The PDK used here is IHP SG13G2 with a modified .lib file: the timing, capacitance and power values were changed, while the .lef, .gds and wire RC files are unchanged. All results below are for the modified .lib, and differ from what the original PDK gives.

===== src/rtl/alu_pkg.sv =====
// Shared ALU encodings and the multiply sequencer state type.
package alu_pkg;

    localparam logic [1:0] ALU_ADD   = 2'b00;
    localparam logic [1:0] ALU_ANDB  = 2'b01;
    localparam logic [1:0] ALU_XOR   = 2'b10;
    localparam logic [1:0] ALU_SHIFT = 2'b11;

    localparam logic SHIFT_LEFT  = 1'b0;
    localparam logic SHIFT_RIGHT = 1'b1;

    typedef enum logic [2:0] {
        S_IDLE,
        S_ANDB,
        S_ADD,
        S_SHL,
        S_SHR,
        S_DONE
    } seq_state_e;

endpackage


===== src/rtl/alu_mul_sequencer.sv =====
// Shift-and-add multiplier that borrows an external combinational ALU,
// issuing one ANDB/ADD/SHIFT operation per cycle while busy.
module alu_mul_sequencer
    import alu_pkg::*;
#(
    parameter int WIDTH      = 8,
    parameter bit EARLY_EXIT = 1'b1
) (
    input  logic             clk,
    input  logic             reset,
    input  logic             req_valid,
    output logic             req_ready,
    input  logic [WIDTH-1:0] req_a,
    input  logic [WIDTH-1:0] req_b,
    output logic             resp_valid,
    input  logic             resp_ready,
    output logic [WIDTH-1:0] resp_prod,
    output logic [WIDTH-1:0] alu_in1,
    output logic [WIDTH-1:0] alu_in2,
    output logic [1:0]       alu_op,
    output logic             alu_sub,
    input  logic [WIDTH-1:0] alu_out
);

    localparam int ITER_W = (WIDTH > 1) ? $clog2(WIDTH) : 1;

    seq_state_e        state, next_state;
    logic [WIDTH-1:0]  a_r, b_r, acc_r, pp_r;
    logic [ITER_W-1:0] iter_r;
    logic              last_iter;

    assign last_iter  = (iter_r == ITER_W'(WIDTH - 1));
    assign req_ready  = (state == S_IDLE);
    assign resp_valid = (state == S_DONE);
    assign resp_prod  = acc_r;

    // ALU drive depends only on registered state, so req_valid and
    // resp_ready never reach the ALU inputs combinationally.
    always_comb begin
        // NOTE: every output gets a default first so no path infers a latch.
        next_state = state;
        alu_in1    = '0;
        alu_in2    = '0;
        alu_op     = ALU_ADD;
        alu_sub    = 1'b0;
        unique case (state)
            S_IDLE: begin
                if (req_valid)
                    next_state = (EARLY_EXIT && req_b == '0) ? S_DONE : S_ANDB;
            end
            S_ANDB: begin
                alu_in1    = a_r;
                alu_in2    = b_r;
                alu_op     = ALU_ANDB;
                next_state = S_ADD;
            end
            S_ADD: begin
                alu_in1    = acc_r;
                alu_in2    = pp_r;
                next_state = S_SHL;
            end
            S_SHL: begin
                alu_in1    = a_r;
                alu_in2    = WIDTH'(1);
                alu_op     = ALU_SHIFT;
                alu_sub    = SHIFT_LEFT;
                next_state = S_SHR;
            end
            S_SHR: begin
                alu_in1 = b_r;
                alu_in2 = WIDTH'(1);
                alu_op  = ALU_SHIFT;
                alu_sub = SHIFT_RIGHT;
                if (last_iter || (EARLY_EXIT && alu_out == '0))
                    next_state = S_DONE;
                else
                    next_state = S_ANDB;
            end
            S_DONE: begin
                if (resp_ready)
                    next_state = S_IDLE;
            end
            default: next_state = S_IDLE;
        endcase
    end

    always_ff @(posedge clk) begin
        // NOTE: sequential state uses non-blocking assignments so every
        // register samples pre-edge values regardless of statement order.
        if (reset) state <= S_IDLE;
        else       state <= next_state;
    end

    // Datapath registers load from the request or capture alu_out for the
    // operation issued in the current state.
    always_ff @(posedge clk) begin
        if (reset) begin
            a_r    <= '0;
            b_r    <= '0;
            acc_r  <= '0;
            pp_r   <= '0;
            iter_r <= '0;
        end else begin
            unique case (state)
                S_IDLE: begin
                    if (req_valid) begin
                        a_r    <= req_a;
                        b_r    <= req_b;
                        acc_r  <= '0;
                        iter_r <= '0;
                    end
                end
                S_ANDB: pp_r  <= alu_out;
                S_ADD:  acc_r <= alu_out;
                S_SHL:  a_r   <= alu_out;
                S_SHR: begin
                    b_r <= alu_out;
                    if (next_state == S_ANDB)
                        iter_r <= iter_r + ITER_W'(1);
                end
                default: ;
            endcase
        end
    end

endmodule


===== config.mk =====
export PLATFORM = ihp-sg13g2
export DESIGN_NAME = alu_mul_sequencer
export DESIGN_NICKNAME = d
export VERILOG_FILES = /design/src/rtl/alu_pkg.sv /design/src/rtl/alu_mul_sequencer.sv
export SDC_FILE = /design/constraint.sdc
export NUM_CORES = 1
export LEC_CHECK = 0
export BUFFER_PORTS_ARGS = -buffer_cell sg13g2_buf_2
export CAP_MARGIN = 20
export CORE_MARGIN = 30
export CORE_UTILIZATION = 45
export CTS_BUF_LIST = sg13g2_buf_8
export DETAILED_ROUTE_END_ITERATION = 7
export GPL_TIMING_DRIVEN = 0
export LIB_FILES = /design/modified/sg13g2_stdcell_typ_1p20V_25C.lib
export PLACE_DENSITY = 0.72
export SLEW_MARGIN = 20
export SYNTH_ARGS = -nofsm -noshare
export SYNTH_HDL_FRONTEND = slang
export SYNTH_SLANG_ARGS = --single-unit

===== constraint.sdc =====
create_clock -name clk -period 1.1 [get_ports clk]
set_input_delay 0.11 -clock clk [delete_from_list [all_inputs] [get_ports clk]]
set_output_delay 0.11 -clock clk [all_outputs]
set_load 0.03 [all_outputs]

===== ihp-sg13g2_excerpts/config.mk =====
# Excerpt of ihp-sg13g2/config.mk
# A value set with ?= is a default, which the design's own settings replace.
export DONT_USE_CELLS += \
sg13g2_lgcp_1 \
sg13g2_sighold \
sg13g2_slgcp_1 \
sg13g2_dfrbp_2
export MIN_ROUTING_LAYER    ?= Metal2
export MAX_ROUTING_LAYER    ?= Metal5

===== ihp-sg13g2_excerpts/tech.lef =====
# Excerpt of ihp-sg13g2/lef/sg13g2_tech.lef
LAYER Metal2
  TYPE ROUTING ;
  DIRECTION VERTICAL ;
  PITCH 0.48 ;
  WIDTH 0.20 ;
END Metal2
LAYER Metal3
  TYPE ROUTING ;
  DIRECTION HORIZONTAL ;
  PITCH 0.42 ;
  WIDTH 0.20 ;
END Metal3
LAYER Metal4
  TYPE ROUTING ;
  DIRECTION VERTICAL ;
  PITCH 0.48 ;
  WIDTH 0.20 ;
END Metal4
LAYER Metal5
  TYPE ROUTING ;
  DIRECTION HORIZONTAL ;
  PITCH 0.42 ;
  WIDTH 0.20 ;
END Metal5
# Excerpt of ihp-sg13g2/lef/sg13g2_stdcell.lef
SITE CoreSite
  CLASS CORE ;
  SIZE 0.48 BY 3.78 ;
END CoreSite

===== ihp-sg13g2_excerpts/setRC.tcl =====
# Excerpt of ihp-sg13g2/setRC.tcl
# kohm/um and pF/um, for estimates until the routed wires are extracted.
set_layer_rc -layer Metal2 -resistance 2.53519E-03 -capacitance 1.69121E-04
set_layer_rc -layer Metal3 -resistance 1.54329E-03 -capacitance 1.82832E-04
set_layer_rc -layer Metal4 -resistance 6.31424E-04 -capacitance 1.66454E-04
set_layer_rc -layer Metal5 -resistance 6.84051E-04 -capacitance 8.57431E-05
set_wire_rc -signal -resistance 2.07259E-03 -capacitance 1.73072E-04
set_wire_rc -clock -resistance 2.48603E-03 -capacitance 1.44812E-04

===== ihp-sg13g2_excerpts/modified/cells.lib =====
/* modified .lib (not the original values) */
/* An excerpt, not the whole library; the values are the modified ones that the flow read. Cells:
   for some kinds of gate, the type with the most total area after synthesis. It also covers part of
   the worst setup path after synthesis. Some of that path's arcs have their delay table, with only
   the index points near the path's slews and loads. Where several tables fit an arc's edges, the
   slowest sets its delay; tables that set no delay on this path are left out. Further tables are
   examples, with their first few index points only. Other cells, attributes and tables are omitted.
   */
/* /design/modified/sg13g2_stdcell_typ_1p20V_25C.lib (modified) */
library (sg13g2_stdcell_typ_1p20V_25C) {
  delay_model : table_lookup;
  capacitive_load_unit (1,pf);
  leakage_power_unit : "1pW";
  time_unit : "1ns";
  voltage_unit : "1V";
  nom_voltage : 1.2;
  power_lut_template (POWER_7x7ds1) {
    variable_1 : input_transition_time;
    variable_2 : total_output_net_capacitance;
  }
  lu_table_template (TIMING_DELAY_7x7ds1) {
    variable_1 : input_net_transition;
    variable_2 : total_output_net_capacitance;
  }
  power_lut_template (passive_POWER_7x1ds1) {
    variable_1 : input_transition_time;
  }
  cell (sg13g2_a22oi_1) {
    area : 10.8486;
    cell_leakage_power : 106.926;
    pin (Y) {
      direction : "output";
      function : "!((A1*A2)+(B1*B2))";
      max_capacitance : 0.3;
      timing () {
        related_pin : "B1";
        timing_sense : negative_unate;
        timing_type : combinational;
        when : "(A1 * !A2)";
        cell_fall (TIMING_DELAY_7x7ds1) {
          index_1 ("0.0186, 0.0966, 0.174");
          index_2 ("0.001, 0.0234");
          values ( \
            "0.0333961, 0.112645", \
            "0.0553128, 0.144309", \
            "0.0686372, 0.171153" \
          );
        }
      }
      internal_power () {
        related_pin : "B2";
        rise_power (POWER_7x7ds1) {
          index_1 ("0.0186, 0.0966");
          index_2 ("0.001, 0.0234");
          values ( \
            "0.00397193, 0.00434699", \
            "0.00356547, 0.00399992" \
          );
        }
      }
    }
    pin (A1) {
      direction : "input";
      capacitance : 0.0033519;
      rise_capacitance : 0.00332702;
      fall_capacitance : 0.00337678;
    }
    pin (A2) {
      direction : "input";
      capacitance : 0.00334335;
      rise_capacitance : 0.00339882;
      fall_capacitance : 0.00328788;
    }
    pin (B1) {
      direction : "input";
      capacitance : 0.0032809;
      rise_capacitance : 0.00342905;
      fall_capacitance : 0.00313276;
    }
    pin (B2) {
      direction : "input";
      capacitance : 0.00325662;
      rise_capacitance : 0.00332509;
      fall_capacitance : 0.00318816;
    }
  }
  cell (sg13g2_and2_2) {
    area : 10.8864;
    pin (X) {
      direction : "output";
      function : "(A*B)";
      max_capacitance : 0.6;
      timing () {
        related_pin : "B";
        timing_sense : positive_unate;
        timing_type : combinational;
        cell_rise (TIMING_DELAY_7x7ds1) {
          index_1 ("0.0186, 0.0966");
          index_2 ("0.001, 0.0468, 0.078");
          values ( \
            "0.116615, 0.221694, 0.281132", \
            "0.161981, 0.268013, 0.327524" \
          );
        }
      }
    }
    pin (A) {
      direction : "input";
      capacitance : 0.00213246;
      rise_capacitance : 0.00213582;
      fall_capacitance : 0.00212909;
    }
    pin (B) {
      direction : "input";
      capacitance : 0.0021447;
      rise_capacitance : 0.00219358;
      fall_capacitance : 0.00209583;
    }
  }
  cell (sg13g2_and3_1) {
    area : 12.7008;
    cell_leakage_power : 149.595;
    pin (X) {
      direction : "output";
      function : "(A*B*C)";
      max_capacitance : 0.3;
    }
    pin (A) {
      direction : "input";
      capacitance : 0.00213;
      rise_capacitance : 0.00212402;
      fall_capacitance : 0.00213598;
    }
    pin (B) {
      direction : "input";
      capacitance : 0.0021121;
      rise_capacitance : 0.00214749;
      fall_capacitance : 0.00207672;
    }
    pin (C) {
      direction : "input";
      capacitance : 0.00211888;
      rise_capacitance : 0.00216435;
      fall_capacitance : 0.00207341;
    }
  }
  cell (sg13g2_buf_16) {
    area : 45.36;
    pin (X) {
      direction : "output";
      function : "A";
      max_capacitance : 4.8;
      timing () {
        related_pin : "A";
        timing_sense : positive_unate;
        timing_type : combinational;
        cell_rise (TIMING_DELAY_7x7ds1) {
          index_1 ("0.0186, 0.0966");
          index_2 ("0.001, 0.3744, 0.624");
          values ( \
            "0.0845141, 0.196212, 0.262745", \
            "0.141351, 0.254852, 0.321243" \
          );
        }
      }
    }
    pin (A) {
      direction : "input";
      capacitance : 0.0151744;
      rise_capacitance : 0.0154289;
      fall_capacitance : 0.01492;
    }
  }
  cell (sg13g2_buf_8) {
    area : 23.5872;
    cell_leakage_power : 595.713;
    pin (X) {
      direction : "output";
      function : "A";
      max_capacitance : 2.4;
      timing () {
        related_pin : "A";
        timing_sense : positive_unate;
        timing_type : combinational;
        cell_rise (TIMING_DELAY_7x7ds1) {
          index_1 ("0.0186, 0.0966, 0.174");
          index_2 ("0.001, 0.1872");
          values ( \
            "0.0843643, 0.194354", \
            "0.141455, 0.253219", \
            "0.178597, 0.293327" \
          );
        }
      }
    }
    pin (A) {
      direction : "input";
      capacitance : 0.00762354;
      rise_capacitance : 0.00775088;
      fall_capacitance : 0.00749622;
    }
  }
  cell (sg13g2_dfrbpq_1) {
    area : 48.9888;
    cell_leakage_power : 418.623;
    pin (Q) {
      direction : "output";
      function : "IQ";
      max_capacitance : 0.3;
      timing () {
        related_pin : "CLK";
        timing_sense : non_unate;
        timing_type : rising_edge;
        cell_rise (TIMING_DELAY_7x7ds1) {
          index_1 ("0.0186, 0.0966");
          index_2 ("0.001, 0.0234");
          values ( \
            "0.135991, 0.192754", \
            "0.168678, 0.225941" \
          );
        }
      }
    }
    pin (CLK) {
      direction : "input";
      capacitance : 0.00232653;
      rise_capacitance : 0.00249425;
      fall_capacitance : 0.00213085;
      internal_power () {
        rise_power (passive_POWER_7x1ds1) {
          index_1 ("0.0186, 0.0966");
          values ( \
            "0.0197738, 0.0190823" \
          );
        }
      }
    }
    pin (D) {
      direction : "input";
      capacitance : 0.00119248;
      rise_capacitance : 0.00118401;
      fall_capacitance : 0.00120096;
    }
    pin (RESET_B) {
      direction : "input";
      capacitance : 0.00427279;
      rise_capacitance : 0.00428114;
      fall_capacitance : 0.00426584;
    }
    ff (IQ,IQN) {
      clear : "RESET_B'";
      clocked_on : "CLK";
      next_state : "D";
    }
  }
  cell (sg13g2_inv_1) {
    area : 5.4432;
    cell_leakage_power : 34.0217;
    pin (Y) {
      direction : "output";
      function : "!(A)";
      max_capacitance : 0.3;
      timing () {
        related_pin : "A";
        timing_sense : negative_unate;
        timing_type : combinational;
        cell_rise (TIMING_DELAY_7x7ds1) {
          index_1 ("0.0186, 0.0966, 0.174");
          index_2 ("0.0234, 0.039, 0.0648");
          values ( \
            "0.0781051, 0.117886, 0.183554", \
            "0.117189, 0.158555, 0.224435", \
            "0.148148, 0.194338, 0.263077" \
          );
        }
      }
    }
    pin (A) {
      direction : "input";
      capacitance : 0.00240866;
      rise_capacitance : 0.00245213;
      fall_capacitance : 0.0023652;
    }
  }
  cell (sg13g2_nand2_1) {
    area : 7.2576;
    cell_leakage_power : 51.1847;
    pin (Y) {
      direction : "output";
      function : "!(A*B)";
      max_capacitance : 0.3;
      timing () {
        related_pin : "A";
        timing_sense : negative_unate;
        timing_type : combinational;
        cell_rise (TIMING_DELAY_7x7ds1) {
          index_1 ("0.0186, 0.0966");
          index_2 ("0.001, 0.0234");
          values ( \
            "0.0281703, 0.107707", \
            "0.0541949, 0.160596" \
          );
        }
      }
      internal_power () {
        related_pin : "B";
        rise_power (POWER_7x7ds1) {
          index_1 ("0.0186, 0.0966");
          index_2 ("0.001, 0.0234, 0.039");
          values ( \
            "0.0030115, 0.00323927, 0.00320117", \
            "0.00277598, 0.00302911, 0.00303713" \
          );
        }
      }
    }
    pin (A) {
      direction : "input";
      capacitance : 0.00239532;
      rise_capacitance : 0.00242994;
      fall_capacitance : 0.0023607;
    }
    pin (B) {
      direction : "input";
      capacitance : 0.00247184;
      rise_capacitance : 0.0025697;
      fall_capacitance : 0.00237397;
    }
  }
  cell (sg13g2_nor2_1) {
    area : 7.2576;
    cell_leakage_power : 80.4358;
    pin (Y) {
      direction : "output";
      function : "!(A+B)";
      max_capacitance : 0.3;
    }
    pin (A) {
      direction : "input";
      capacitance : 0.0022501;
      rise_capacitance : 0.00222901;
      fall_capacitance : 0.00227119;
    }
    pin (B) {
      direction : "input";
      capacitance : 0.0021601;
      rise_capacitance : 0.00221465;
      fall_capacitance : 0.00210555;
    }
  }
  cell (sg13g2_nor2b_2) {
    area : 12.7008;
    pin (Y) {
      direction : "output";
      function : "!(A+!B_N)";
      max_capacitance : 0.6;
      timing () {
        related_pin : "B_N";
        timing_sense : positive_unate;
        timing_type : combinational;
        cell_rise (TIMING_DELAY_7x7ds1) {
          index_1 ("0.0186, 0.0966, 0.174");
          index_2 ("0.001, 0.0468");
          values ( \
            "0.0887697, 0.2418", \
            "0.13174, 0.284904", \
            "0.160268, 0.314328" \
          );
        }
      }
    }
    pin (A) {
      direction : "input";
      capacitance : 0.00419702;
      rise_capacitance : 0.00431271;
      fall_capacitance : 0.00408134;
    }
    pin (B_N) {
      direction : "input";
      capacitance : 0.00198355;
      rise_capacitance : 0.00201651;
      fall_capacitance : 0.00195058;
    }
  }
  cell (sg13g2_o21ai_1) {
    area : 9.072;
    cell_leakage_power : 81.0496;
    pin (Y) {
      direction : "output";
      function : "!((A1+A2)*B1)";
      max_capacitance : 0.3;
      timing () {
        related_pin : "A1";
        timing_sense : negative_unate;
        timing_type : combinational;
        cell_rise (TIMING_DELAY_7x7ds1) {
          index_1 ("0.0186, 0.0966, 0.174");
          index_2 ("0.001, 0.0234");
          values ( \
            "0.0929097, 0.310842", \
            "0.132534, 0.355884", \
            "0.158299, 0.394433" \
          );
        }
      }
    }
    pin (A1) {
      direction : "input";
      capacitance : 0.00289953;
      rise_capacitance : 0.00297919;
      fall_capacitance : 0.00281987;
    }
    pin (A2) {
      direction : "input";
      capacitance : 0.00287292;
      rise_capacitance : 0.00303368;
      fall_capacitance : 0.00271215;
    }
    pin (B1) {
      direction : "input";
      capacitance : 0.00276028;
      rise_capacitance : 0.00283767;
      fall_capacitance : 0.00268289;
    }
  }
  cell (sg13g2_or2_1) {
    area : 9.072;
    cell_leakage_power : 135.576;
    pin (X) {
      direction : "output";
      function : "(A+B)";
      max_capacitance : 0.3;
      timing () {
        related_pin : "A";
        timing_sense : positive_unate;
        timing_type : combinational;
        cell_rise (TIMING_DELAY_7x7ds1) {
          index_1 ("0.0186, 0.0966");
          index_2 ("0.001, 0.0234, 0.039");
          values ( \
            "0.0484754, 0.105213, 0.142566", \
            "0.0804361, 0.137624, 0.175022" \
          );
        }
      }
    }
    pin (A) {
      direction : "input";
      capacitance : 0.00283906;
      rise_capacitance : 0.00282819;
      fall_capacitance : 0.00284992;
    }
    pin (B) {
      direction : "input";
      capacitance : 0.00264169;
      rise_capacitance : 0.0027013;
      fall_capacitance : 0.00258206;
    }
  }
  cell (sg13g2_tiehi) {
    area : 7.2576;
    cell_leakage_power : 62.1307;
    pin (L_HI) {
      direction : "output";
      function : "1";
    }
  }
}

The following results are with the modified .lib, not the original.
======== After elaboration in Yosys (flattened, before gate mapping) ========
Cells that the tools add are included.
word-level totals
  register bits after elaboration ......... 38
cells by class
  add/subtract/negate cells ............... 1
  eq/ne operators ......................... 9
  multiplexer cells ....................... 18
  reduce and logical (&&, ||, !) cells .... 13
operator list
  kind                                                  number
  one-hot mux 8 bit (2 select lines)                    3
  one-hot mux 8 bit (3 select lines)                    2
  2-to-1 mux 8 bit                                      3
  2-to-1 mux 3 bit                                      6
  one-hot mux 3 bit (6 select lines)                    1
  zero test 8 bit                                       2
  equality test 3 bit (second input constant)           3
  equality test 3 x 1 -> 1 bit (second input constant)  2
  equality test 3 x 2 -> 1 bit (second input constant)  2
  one-hot mux 3 bit (2 select lines)                    1
  AND reduction 2 bit                                   3
  nonzero test 2 bit                                    3
  inequality test 2 bit (second input constant)         2
  one-hot mux 2 bit (2 select lines)                    1
  OR reduction 2 bit                                    2
  adder 3 x 1 -> 3 bit (second input constant)          1
  zero test 3 bit                                       1
  AND reduction 3 bit                                   1
  logical OR 1 bit                                      1
  2-to-1 mux 1 bit                                      1

======== Longest topological paths before layout ========
  depth after elaboration ................. 7
  depth in mapped cells ................... 8

======== Least setup slack after synthesis ========
No wires, ideal clock.
  kind .................................... register to output
  start point ............................. register state[1]
  end point ............................... output port alu_in2[1]
  data arrival time ....................... 1062 ps
  data required time ...................... 990 ps
  slack ................................... -72 ps
  cell stages (with the launch flop) ...... 9
  buffers on the path ..................... 4
  cells stage by stage .................... dfrbpq_1 -> buf_8 -> nor2b_2 -> buf_8 -> and2_2 -> buf_8 -> buf_16 -> a22oi_1 -> inv_1
on the way
  cells in the longest elaborated chain, start to end .. 3
  elaborated cells between the ends (all ways) .. 6
  those cells by class .................... 4 x eq/ne; 1 x mux; 1 x reduce/logical
RTL lines
  element                                                              RTL line                 RTL
  from (decl)                                                          alu_mul_sequencer.sv:27  seq_state_e state, next_state;
  from (signal assigned)                                               alu_mul_sequencer.sv:91  else state <= next_state;
  equality test 3 bit or equality test 3 x 2 -> 1 bit (tied branches)  alu_mul_sequencer.sv:46  unique case (state)
  OR reduction 2 bit (no line)                                         --
  one-hot mux 8 bit (3 select lines) (*)                               alu_mul_sequencer.sv:46
  to (decl)                                                            alu_mul_sequencer.sv:19  output logic [WIDTH-1:0] alu_in2,
Mark *: on every way between the ends. The rest lies on a longest branch, timed or not.

======== Worst setup path after layout ========
  start point ............................. register state[1]
  end point ............................... output port alu_in1[1]
on the way
  cells in the longest elaborated chain, start to end .. 3
  elaborated cells between the ends (all ways) .. 6
  those cells by class .................... 4 x eq/ne; 1 x mux; 1 x reduce/logical
RTL lines
  element                                                                       RTL line                 RTL
  equality test 3 x 1 -> 1 bit or equality test 3 x 2 -> 1 bit (tied branches)  alu_mul_sequencer.sv:46
  OR reduction 2 bit (no line)                                                  --
  one-hot mux 8 bit (3 select lines) (*)                                        alu_mul_sequencer.sv:46
  to (decl)                                                                     alu_mul_sequencer.sv:18  output logic [WIDTH-1:0] alu_in1,
Marks and branches as above.

======== Use of the excerpt's cells after synthesis ========
instances and area
  library cell                   number  total area (um^2)
  dfrbpq_1                       38      1861.6
  a22oi_1                        33      358.0
  nand2_1                        36      261.3
  buf_8                          7       165.1
  nor2_1                         16      116.1
  o21ai_1                        12      108.9
  and3_1                         8       101.6
  inv_1                          14      76.2
  buf_16                         1       45.4
  nor2b_2                        3       38.1
  and2_2                         1       10.9
  or2_1                          1       9.1
  tiehi                          1       7.3
  types not in the excerpt (16)  81      805.6
  all cells                      252     3965.0

======== Cell delays on the worst setup path before layout ========
No wires, ideal clock.
start of the path
  kind .................................... register to output
  launch clock arrival .................... 0.0000 ns
arc by arc
  library cell  pins    edge in and out  input slew (ns)  load (pF)  arc delay (ns)
  dfrbpq_1      CLK->Q  rise->rise       0.0000           0.0078     0.1453
  buf_8         A->X    rise->rise       0.0375           0.0283     0.1144
  nor2b_2       B_N->Y  rise->rise       0.0428           0.0078     0.1247
  buf_8         A->X    rise->rise       0.0601           0.0328     0.1336
  and2_2        B->X    rise->rise       0.0476           0.0078     0.1490
  buf_8         A->X    rise->rise       0.0491           0.0358     0.1274
  buf_16        A->X    rise->rise       0.0490           0.0332     0.1164
  a22oi_1       B1->Y   rise->fall       0.0357           0.0024     0.0432
  inv_1         A->Y    fall->rise       0.0434           0.0300     0.1076
at the end point
  data arrival time ....................... 1.0615 ns
  data required time ...................... 0.9900 ns
  slack ................................... -0.0715 ns

The following results are with the modified .lib, not the original.
==> results.yml <==
status:
  outcome: "finished, violations left"
  violations: "setup timing"
power:
  clkPwrFrac_pct: 20.5
  p_int_mw: 4.914
  power.leakage_nw: 192.4
  power.switching_mw: 0.7803
  pwr-share-comb_pct: 16.8
  p_per_area_nw_per_um2: 889.1
  switching_share_pct: 13.70
  finalPower_mw: 5.695
  seq_power_share_pct: 62.8
  vdd_ir_drop_max_v: 0.01488
clock_tree:
  hold_buffers: 0
  numCtsBuffers: 9
  cts_root_buffer: "buf_8"
  clk_pin_slew_worst_paths_ns: 0.04
  clkLatencyLatePin_ns: 0.27
  ctsHtreeMaxLevel: 3
  cts_sinks: 38
  cts_tree: "done"
  clockBufferDepth: 2
setup_path:
  worstSetupEndpointType: "output pin"
  worst_path_most_repeated_cell: "buf_8"
  required_ns: 0.99
  worstPathMaxFanout: 4
  path_class: "register to output pin"
  regToRegSetupSlack_ns: -0.41
  reg2reg_to: "state[1]$_SDFF_PP0_"
  worstSetupStartpointType: "register"
  critical_path.top_delay_family: "buffers and inverters"
  cp_num_cells: 8
  crit_path_max_incr_delay_ns: 0.26
  arrival_ns: 1.60
  worstReg2RegStart: "state[1]$_SDFF_PP0_"
  critical_path_buf_inv_count: 5
  reg2reg_depth: 10
  cp_slowest_cell: "buf_2"
  cp_cell_sequence: "buf_2, buf_8, nor2b_2, buf_8, buf_8, a22oi_1, o21ai_1, buf_2"
synth:
  synth_seq_area_share_pct: 46.95
  netlist_top_cells_area: "dfrbpq_1, a22oi_1, nand2_1, a21oi_1, buf_8"
  synth_warnings: 1
  synth_top_area_cell: "dfrbpq_1"
  synth_top_area_share_pct: 46.95
  ys_seq_elements: 38
  synth_area_um2: 3966
  yosysUniqueCellTypes: 29
  synth_cells: 252
  syn_area_per_cell_um2: 15.74
cells_and_area:
  drive_gt1_share_pct: 41.30
  nets: 442
  design_area_um2: 6405
  area_delta_synth_final_pct: 61.48
  stdcell_count: 414
  fillers: 332
  final_util_pct: 75.43
  num_antenna_cells: 0
sta:
  hold_slack_ns: 0.08489
  drv_fanout: 0
  clock_skew_ns: 0.005197
  setup_ws_ns: -0.6097
  setup_viol: 59
  worst_slew_pin_slew_ns: 0.2905
  timing.final.crit_share_pct: 155.4
  relSlewSlack_pct: 88.42
  period_minus_slack_ns: 1.710
  hold_viol_final: 0
  slew_violations: 0
  setup_tns_ns: -20.21
  fmax_ghz: 0.5849
  rsz0062_at_grt: "yes"
route:
  wl_metal3_um: 5435
  wl_metal2_um: 7029
  drc: 0
  firstDrtPassIters: 5
  drt_iter0_markers: 374
  viasPerCell: 6.372
  num_vias: 2638
  drt-total-wl_um: 13600
  wl_per_cell_um: 32.84
  ant_nets: 0
  wl_metal4_um: 1067
hold_path:
  hp-class: "primary input to register"
  min_to: "b_r[3]$_SDFFE_PP0P_"
  hold_depth: 3
  hp-start: "req_b[3]"
placed_design:
  dp_slack_ns: -1.190
  place_area_um2: 4922
  place_hpwl_um: 8866
  dp.cells: 366
  io_buffers: 56
  gp_congestion: 0.5212
die:
  chipWidth_um: 153.9
  fp.coreArea_um2: 8491
  nWellTaps: 0
  ioPinCount: 57
  start_util_pct: 46.71
  dieArea_um2: 23680
  die_h_um: 153.9
  row_count: 24
grt:
  gr-total-overflow: 0
  grt_pass1_wl_um: 18450
  track_usage_pct: 7.038
  grt_pass1_vias: 2524
  antenna_found_initial: 0
  grt_max_degree: 9
flow_run:
  drv_cap: 0
[cell usage after synthesis (all sizes together)]
master	instances
buf	22
nand3	6
a21o	1
and2	5
or2	1
a221oi	9
tiehi	1
dfrbpq	38
inv	14
o21ai	12
nand2b	2
nand4	3
nand2	37
nor2b	4
nor2	18
nor4	6
a22oi	33
a21oi	21
and3	8
nor3	10
nand3b	1
[how the worst max path moves through the flow]
stage                             start  slack [ns]    endpoint
finish              state[1]$_SDFF_PP0_       -0.61  alu_in1[1]
global route        state[1]$_SDFF_PP0_       -0.65  alu_in1[1]
CTS                 state[1]$_SDFF_PP0_       -0.52  alu_in2[2]
detailed placement  state[1]$_SDFF_PP0_       -1.19  alu_in2[2]
global placement    state[2]$_SDFF_PP0_       -0.32  alu_in1[2]
floorplan           state[1]$_SDFF_PP0_       -0.04  alu_in2[1]
[layer usage]
metal / up-vias / share of wire, % / track usage [%]
Metal5: - / 0.46 / 0
Metal4: 9 / 7.8 / 0.09533
Metal3: 177 / 40 / 10.26
Metal2: 1230 / 52 / 18.80
Metal1: 1222 / - / -
[sequential cells by signal, summed over array words and instances (netlist names)]
signal and flops:
resp_prod 8, a_r 8, iter_r 3, state 3, pp_r 8, b_r 8
[placed cells by master, fill, tap and decap left out, types with 6 or more instances in the layout]
master and n:
buf_2 53, buf_8 44, tiehi 38, dfrbpq_1 35
buf_1 34, a22oi_1 33, nand2_1 19, nand2_2 18
a21oi_1 15, o21ai_1 12, buf_16 10, nor2_2 10
a221oi_1 9, inv_2 8, nor3_2 8, nor2_1 8
and3_1 8, inv_1 7, nor4_1 6, a21oi_2 6
nand3_1 6
[logic make-up after synthesis]
kind of cell,after synthesis,share of synthesized area [%]
buffers and inverters,36,10.07
flip-flops,38,46.95
AO/OA/AOI/OAI,76,20.19
AND/OR/NAND/NOR,101,22.61
other,1,0.1830
[final cells by class]
type                    instances  area (µm²)  share of cell area [%]
plain buffers                  16       330.2                   5.156
clock inverters                 2       10.89                  0.1700
multi-input cells             177        1878                   29.32
repair buffers                120        1735                   27.08
clock buffers                   9       212.3                   3.314
inverters                      14       96.16                   1.501
flip-flops and latches         38        1867                   29.15
tie cells                      38       275.8                   4.306
[power by group through the flow]
stage	registers, mW	logic (mW)	clock network, mW
finish	3.57	0.955	1.17
global route	3.58	0.995	1.21
CTS	3.57	0.807	1.16
detailed placement	3.61	0.559	0
global placement	3.60	0.523	0
floorplan	3.60	0.350	0
[tightest hold or removal path: stages]
cell,delay (ns)
buf_2,0.09
a22oi_1,0.07
a21oi_1,0.05
[repair_timing]
| item | in CTS | in global routing |
|---|---|---|
| gates resized for setup | 131 | 39 |
| pin swaps | 33 | 16 |
| cloned | 0 | 0 |
| setup buffers | 34 | 14 |
| endpoints found under the setup margin | 59 | 59 |
Power figures use the tool's default switching activity.
